`src/rtl/spi_i2s_tx_fifo_ctrl.sv`:
```
// rtl/spi_i2s_tx_fifo_ctrl.sv - SPI/I2S transmit FIFO controller and enable/disable sequencer
// Optional status-word substitution during register-read commands: SPI_I2S_TXF_STA_EN
module spi_i2s_tx_fifo_ctrl #(
    parameter int DEPTH   = 8,
    parameter int TXE_LVL = 2
) (
    input  logic        i2s_clk_shft,
    input  logic        rst_n,
    input  logic        en,
    input  logic        wr_en,
    input  logic [31:0] wr_dat,
    input  logic        tx_fifo_acq,
    input  logic        tx_shift_empty,
    input  logic        sel_sta,
    input  logic        clr_flags,
    output logic [31:0] tx_fifo_dat,
    output logic [3:0]  tx_fifo_fill,
    output logic        wr_full,
    output logic [31:0] tx_sta_reg,
    output logic        ovr,
    output logic        udr,
    output logic        irq_txe
);

    localparam int         AW       = (DEPTH > 1) ? $clog2(DEPTH) : 1;
    localparam logic [3:0] FULL_LVL = 4'(DEPTH);
    localparam logic [3:0] TXE_THR  = 4'(TXE_LVL);

    typedef enum logic [1:0] {
        ST_OFF   = 2'd0,
        ST_RUN   = 2'd1,
        ST_UDR   = 2'd2,
        ST_DRAIN = 2'd3
    } state_t;

    state_t        state, state_nxt;
    logic [31:0]   mem [DEPTH];
    logic [AW-1:0] rd_ptr, wr_ptr;
    logic [3:0]    fill;
    logic          full, empty, pop_ok, draining, flush;
    logic          push, pop, ovr_set, udr_set, sta_sel;
    logic [31:0]   sta_word;

    assign full  = (fill == FULL_LVL);
    assign empty = (fill == 4'd0);

`ifdef SPI_I2S_TXF_STA_EN
    assign sta_sel = sel_sta;
`else
    logic unused_sel_sta;
    assign unused_sel_sta = sel_sta;
    assign sta_sel        = 1'b0;
`endif

    // A pop at full frees the slot the simultaneous push lands in.
    assign pop     = tx_fifo_acq && !empty && pop_ok && !sta_sel;
    assign push    = wr_en && !draining && (!full || pop);
    assign ovr_set = wr_en && full && !pop && !draining;
    assign udr_set = tx_fifo_acq && empty && (state == ST_RUN) && !sta_sel;
    assign flush   = draining && tx_shift_empty;

    always_ff @(posedge i2s_clk_shft or negedge rst_n) begin
        if (!rst_n) state <= ST_OFF;
        else        state <= state_nxt;
    end

    always_comb begin
        state_nxt = state;
        unique case (state)
            ST_OFF:   if (en) state_nxt = ST_RUN;
            ST_RUN:   if (!en) state_nxt = ST_DRAIN;
                      else if (udr_set) state_nxt = ST_UDR;
            ST_UDR:   if (!en) state_nxt = ST_DRAIN;
                      else if (push) state_nxt = ST_RUN;
            ST_DRAIN: if (tx_shift_empty) state_nxt = ST_OFF;
            default:  state_nxt = ST_OFF;
        endcase
    end

    always_comb begin
        pop_ok   = 1'b0;
        draining = 1'b0;
        irq_txe  = 1'b0;
        unique case (state)
            ST_RUN:   begin pop_ok = 1'b1; irq_txe = (fill <= TXE_THR); end
            ST_UDR:   irq_txe = (fill <= TXE_THR);
            ST_DRAIN: begin pop_ok = 1'b1; draining = 1'b1; end
            default:  ;
        endcase
    end

    assign wr_full = full || draining;

    always_ff @(posedge i2s_clk_shft or negedge rst_n) begin
        if (!rst_n) begin
            rd_ptr <= '0;
            wr_ptr <= '0;
            fill   <= 4'd0;
        end else if (flush) begin
            rd_ptr <= '0;
            wr_ptr <= '0;
            fill   <= 4'd0;
        end else begin
            if (push) wr_ptr <= wr_ptr + AW'(1);
            if (pop)  rd_ptr <= rd_ptr + AW'(1);
            if (push && !pop)      fill <= fill + 4'd1;
            else if (pop && !push) fill <= fill - 4'd1;
        end
    end

    always_ff @(posedge i2s_clk_shft) begin
        if (push) mem[wr_ptr] <= wr_dat;
    end

    // Set events outrank a same-cycle clear.
    always_ff @(posedge i2s_clk_shft or negedge rst_n) begin
        if (!rst_n) begin
            ovr <= 1'b0;
            udr <= 1'b0;
        end else begin
            ovr <= ovr_set || (ovr && !clr_flags);
            udr <= udr_set || (udr && !clr_flags);
        end
    end

    assign sta_word = {22'h0, state, udr, ovr, empty, full, fill};

`ifdef SPI_I2S_TXF_STA_EN
    assign tx_sta_reg = sta_word;
`else
    assign tx_sta_reg = 32'h0;
`endif

    always_comb begin
        tx_fifo_dat = 32'h0;
        if (sta_sel)
            tx_fifo_dat = sta_word;
        else if (!empty && state != ST_UDR)
            tx_fifo_dat = mem[rd_ptr];
    end

    assign tx_fifo_fill = fill;

endmodule

```
`config.mk`:
```
export PLATFORM = asap7
export DESIGN_NAME = spi_i2s_tx_fifo_ctrl
export DESIGN_NICKNAME = d
export VERILOG_FILES = /design/src/rtl/spi_i2s_tx_fifo_ctrl.sv
export SDC_FILE = /design/constraint.sdc
export NUM_CORES = 1
export LEC_CHECK = 0
export BUFFER_PORTS_ARGS = -buffer_cell BUFx2_ASAP7_75t_R
export CAP_MARGIN = 20
export CORE_UTILIZATION = 61
export CORNER = TC
export CTS_CLUSTER_SIZE = 24
export DETAILED_ROUTE_END_ITERATION = 16
export PLACE_DENSITY = 0.89
export SYNTH_ARGS = -nofsm -noshare
export SYNTH_HDL_FRONTEND = slang
export SYNTH_SLANG_ARGS = --single-unit
```
`constraint.sdc`:
```
# times in ps, capacitances in fF
create_clock -name i2s_clk_shft -period 340 [get_ports i2s_clk_shft]
set_input_delay 51 -clock i2s_clk_shft [delete_from_list [all_inputs] [get_ports i2s_clk_shft]]
set_output_delay 51 -clock i2s_clk_shft [all_outputs]
set_load 5 [all_outputs]
```
==> flow_metrics.env <==
export IMPL_path_class="flop to primary output"
export IMPL_power_frac_comb=0.513
export IMPL_die_w_um=19.6
export IMPL_grt_use_m4=0.0244
export IMPL_required_ps=289
export IMPL_io_pins=112
export IMPL_power_share_clock=0.126
export IMPL_fin_crit_ps=435
export IMPL_post_drt_wl_per_cell_um=2.23
export IMPL_clk_pin_slew_ps=17
export IMPL_rsz0062_at_grt="yes"
export IMPL_die_h_um=19.6
export IMPL_syn_to_final_growth_pct=14.4
export IMPL_nets=1739
export IMPL_timing_rr_start="tx_fifo_fill[0]"
export IMPL_max_freq_ghz=2.30
export IMPL_cts_buffers=31
export IMPL_cp_startpoint="rd_ptr[0]"
export IMPL_outcome="finished, violations left"
export IMPL_p_sw_frac=0.357
export IMPL_syn_area_sq_um=190
export IMPL_dp_cells=1657
export IMPL_drv_slew=0
export IMPL_hp_class="input port to flop"
export IMPL_power_leakage_nw=189
export IMPL_netlist_area_leader_share=0.393
export IMPL_insertion_delay_ps=104
export IMPL_seqPwrFrac=0.361
export IMPL_grtUsageTotal=0.112
export IMPL_grt_use_m2=0.264
export IMPL_start_util=0.615
export IMPL_tightest_slew_ps=107
export IMPL_peakVddDrop_mv=7.39
export IMPL_final_cells=1852
export IMPL_drive_gt1_frac=0.352
export IMPL_dr_pass1_iters=5
export IMPL_p_switching_mw=2.05
export IMPL_gr_max_usage_layer="M2"
export IMPL_failed_checks="setup timing"
export IMPL_port_buffers=78
export IMPL_drc=0
export IMPL_pre_cts_ws_ps=19.2
export IMPL_core_rowCount=65
export IMPL_max_slew_margin_rel=0.666
export IMPL_diodes=0
export IMPL_drt_iter0_markers=356
export IMPL_die_area_sq_um=386
export IMPL_gp_congestion=0.538
export IMPL_core_area_sq_um=309
export IMPL_vias_per_cell=7.46
export IMPL_grt_pass1_vias=12400
export IMPL_synth_cell_types=34
export IMPL_ant_nets=0
export IMPL_synth_area_top_cells="DFFHQNx1 39%, NAND2x1 12%, OA211x2 8.0%"
export IMPL_clock_path_buffers=3
export IMPL_hold_viol_final=0
export IMPL_vias=13800
export IMPL_skew_ps=9.90
export IMPL_p_per_area_nw_per_um2=26400
export IMPL_cts_root_buffer="BUFx4"
export IMPL_async_flop_share=0.0519
export IMPL_grt_overflow_total=0
export IMPL_cts_tree="done"
export IMPL_use_m3=0.235
export IMPL_yosys_register_bits=270
export IMPL_min_delay_start="clr_flags"
export IMPL_final_setup_worst_slack_ps=-94.9
export IMPL_syn_avg_cell_area_sq_um=0.126
export IMPL_crit_arrival_ps=384
export IMPL_cp_start_kind="flop"
export IMPL_synthFlopType="DFFHQNx1"
export IMPL_crit_fanout=44
export IMPL_yosys_warnings=1
export IMPL_grt_pass1_wl_um=5800
export IMPL_period_share=1.28
export IMPL_end_kind="primary output"
export IMPL_grt_max_degree=69
export IMPL_setup_violations=44
export IMPL_wl_um=4140
export IMPL_synth_cells=1512
export IMPL_ys_seq_area_frac=0.421
export IMPL_synth_top_area_cell="DFFHQNx1"
export IMPL_intPower_mw=3.70
export IMPL_clock_sinks=270
export IMPL_maxCapViolCount=0
export IMPL_hpwl_um=2030
export IMPL_cts_max_level=1
==> placed cells by master, fill, tap and decap left out, types with 2 or more instances in the layout <==
cell         netlist  routed
AO21x1           135     135
INVx1            147     145
AO32x1             4       4
AOI211x1           2       2
OAI21x1            3       3
BUFx16f            0       3
BUFx10             0      11
AND2x2             9       9
BUFx8              0      28
OAI22x1            2       2
OA211x2          130     130
OR5x2              0       2
AND3x1            39      39
TIELOx1            1      32
NOR2x1           131     131
INVx2              1       2
BUFx4              0       6
OR5x1              5       3
NAND2x1          260     256
NAND2x2            0       4
BUFx3             12      49
AND5x2             0       4
BUFx2            103     161
DFFASRHQNx1       14      14
AND4x1             5       5
DFFHQNx1         256     256
OR3x1             73      73
BUFx12f            2      14
XNOR2x2            3       3
TIEHIx1            1      14
OA21x2           130     130
BUFx4f             7      20
BUFx6f            25      21
==> per-stage QoR <==
step / utilization / hold WS (ps) / area [sq um] / TNS (ps) / power (mW)
finish: 0.703 / 6.65 / 217 / -2438 / 5.75
global route: 0.703 / 3.34 / 217 / -2940 / 5.91
CTS: 0.681 / 0.0496 / 210 / -2221 / 5.58
detailed placement: 0.625 / 57.3 / 193 / 0 / 4.71
global placement: 0.625 / 56.8 / 193 / 0 / 4.68
floorplan: - / 29.8 / 192 / 0 / 4.38
==> critical path, stage by stage (launching register included) <==
cell	delay, ps
DFFASRHQNx1	65
BUFx3	32
BUFx12f	22
NAND2x1	29
OA211x2	31
OR3x1	18
AND3x1	27
BUFx2	29
==> layer usage <==
layer | part of all wire | wire (um) | vias to the layer above
M2 | 0.32 | 1330 | 7283
M7 | 0 | 0 | -
M6 | 0.00072 | 3 | 0
M1 | - | - | 5296
M5 | 0.027 | 111 | 2
M3 | 0.50 | 2050 | 1104
M4 | 0.15 | 638 | 133
==> cells by family after synthesis <==
group,after synthesis,synth area share
AOI/OAI and AO/OA,409,0.223
xor gates and xnor gates,4,0.00338
DFF,270,0.421
and+or+nand+nor,530,0.247
other,2,0.000460
buffers and inverters,297,0.105
==> timing repair <==
action | CTS | global route
pin swaps | 4 | 10
cloned | 8 | 20
endpoints found under the hold margin | 273 | 48
hold buffers | 85 | 8
setup buffers | 7 | 12
endpoints found under the setup margin | 33 | 170
gates resized for setup | 51 | 84
==> synthesized netlist by cell type, drive strengths merged (2+ instances only) <==
cell	n
OR5	5
OA211	130
BUF	149
INV	148
OAI21	3
AND3	39
OAI22	2
DFFHQN	256
AND4	5
AND2	9
XNOR2	3
NAND2	260
DFFASRHQN	14
AOI211	2
AO32	4
OR3	73
AND5	5
AO21	135
OA21	130
NOR2	131
==> power groups by stage <==
stage	Clock (mW)	Combinational, mW	Sequential, mW
finish	0.722	2.95	2.08
global route	0.752	3.06	2.10
CTS	0.719	2.79	2.07
detailed placement	0	2.61	2.10
global placement	0	2.59	2.09
floorplan	0	2.31	2.07
==> flip-flops by register name, indices dropped and copies added, names as in the netlist <==
register      flops
mem             256
ovr               1
rd_ptr            3
state             2
tx_fifo_fill      4
udr               1
wr_ptr            3
==> layout make-up <==
cell class,instances,area [sq um]
Clock buffer,55,7.48
Clock inverter,1,0.0729
Fill cell,1351,91.6
Inverter,148,6.56
Multi-Input combinational cell,943,90.9
Sequential cell,270,80.0
Tap cell,130,3.79
Tie cell,46,2.01
Timing Repair Buffer,259,26.6
==> path summary, 6_finish.rpt <==
| check | end | slack [ps] | cells past startpoint |
|---|---|---|---|
| setup / recovery | tx_fifo_dat[30] | -95 | 7 |
| hold / removal | ovr | 7 | 5 |
| setup reg to reg | mem[7][16] | -5 | 8 |
| hold reg to reg | ovr | 58 | 1 |
| max in group asynchronous | state[1] | 301 | 5 |
| min in group asynchronous | tx_fifo_fill[0] | 12 | 5 |
Power figures use the tool's default switching activity.
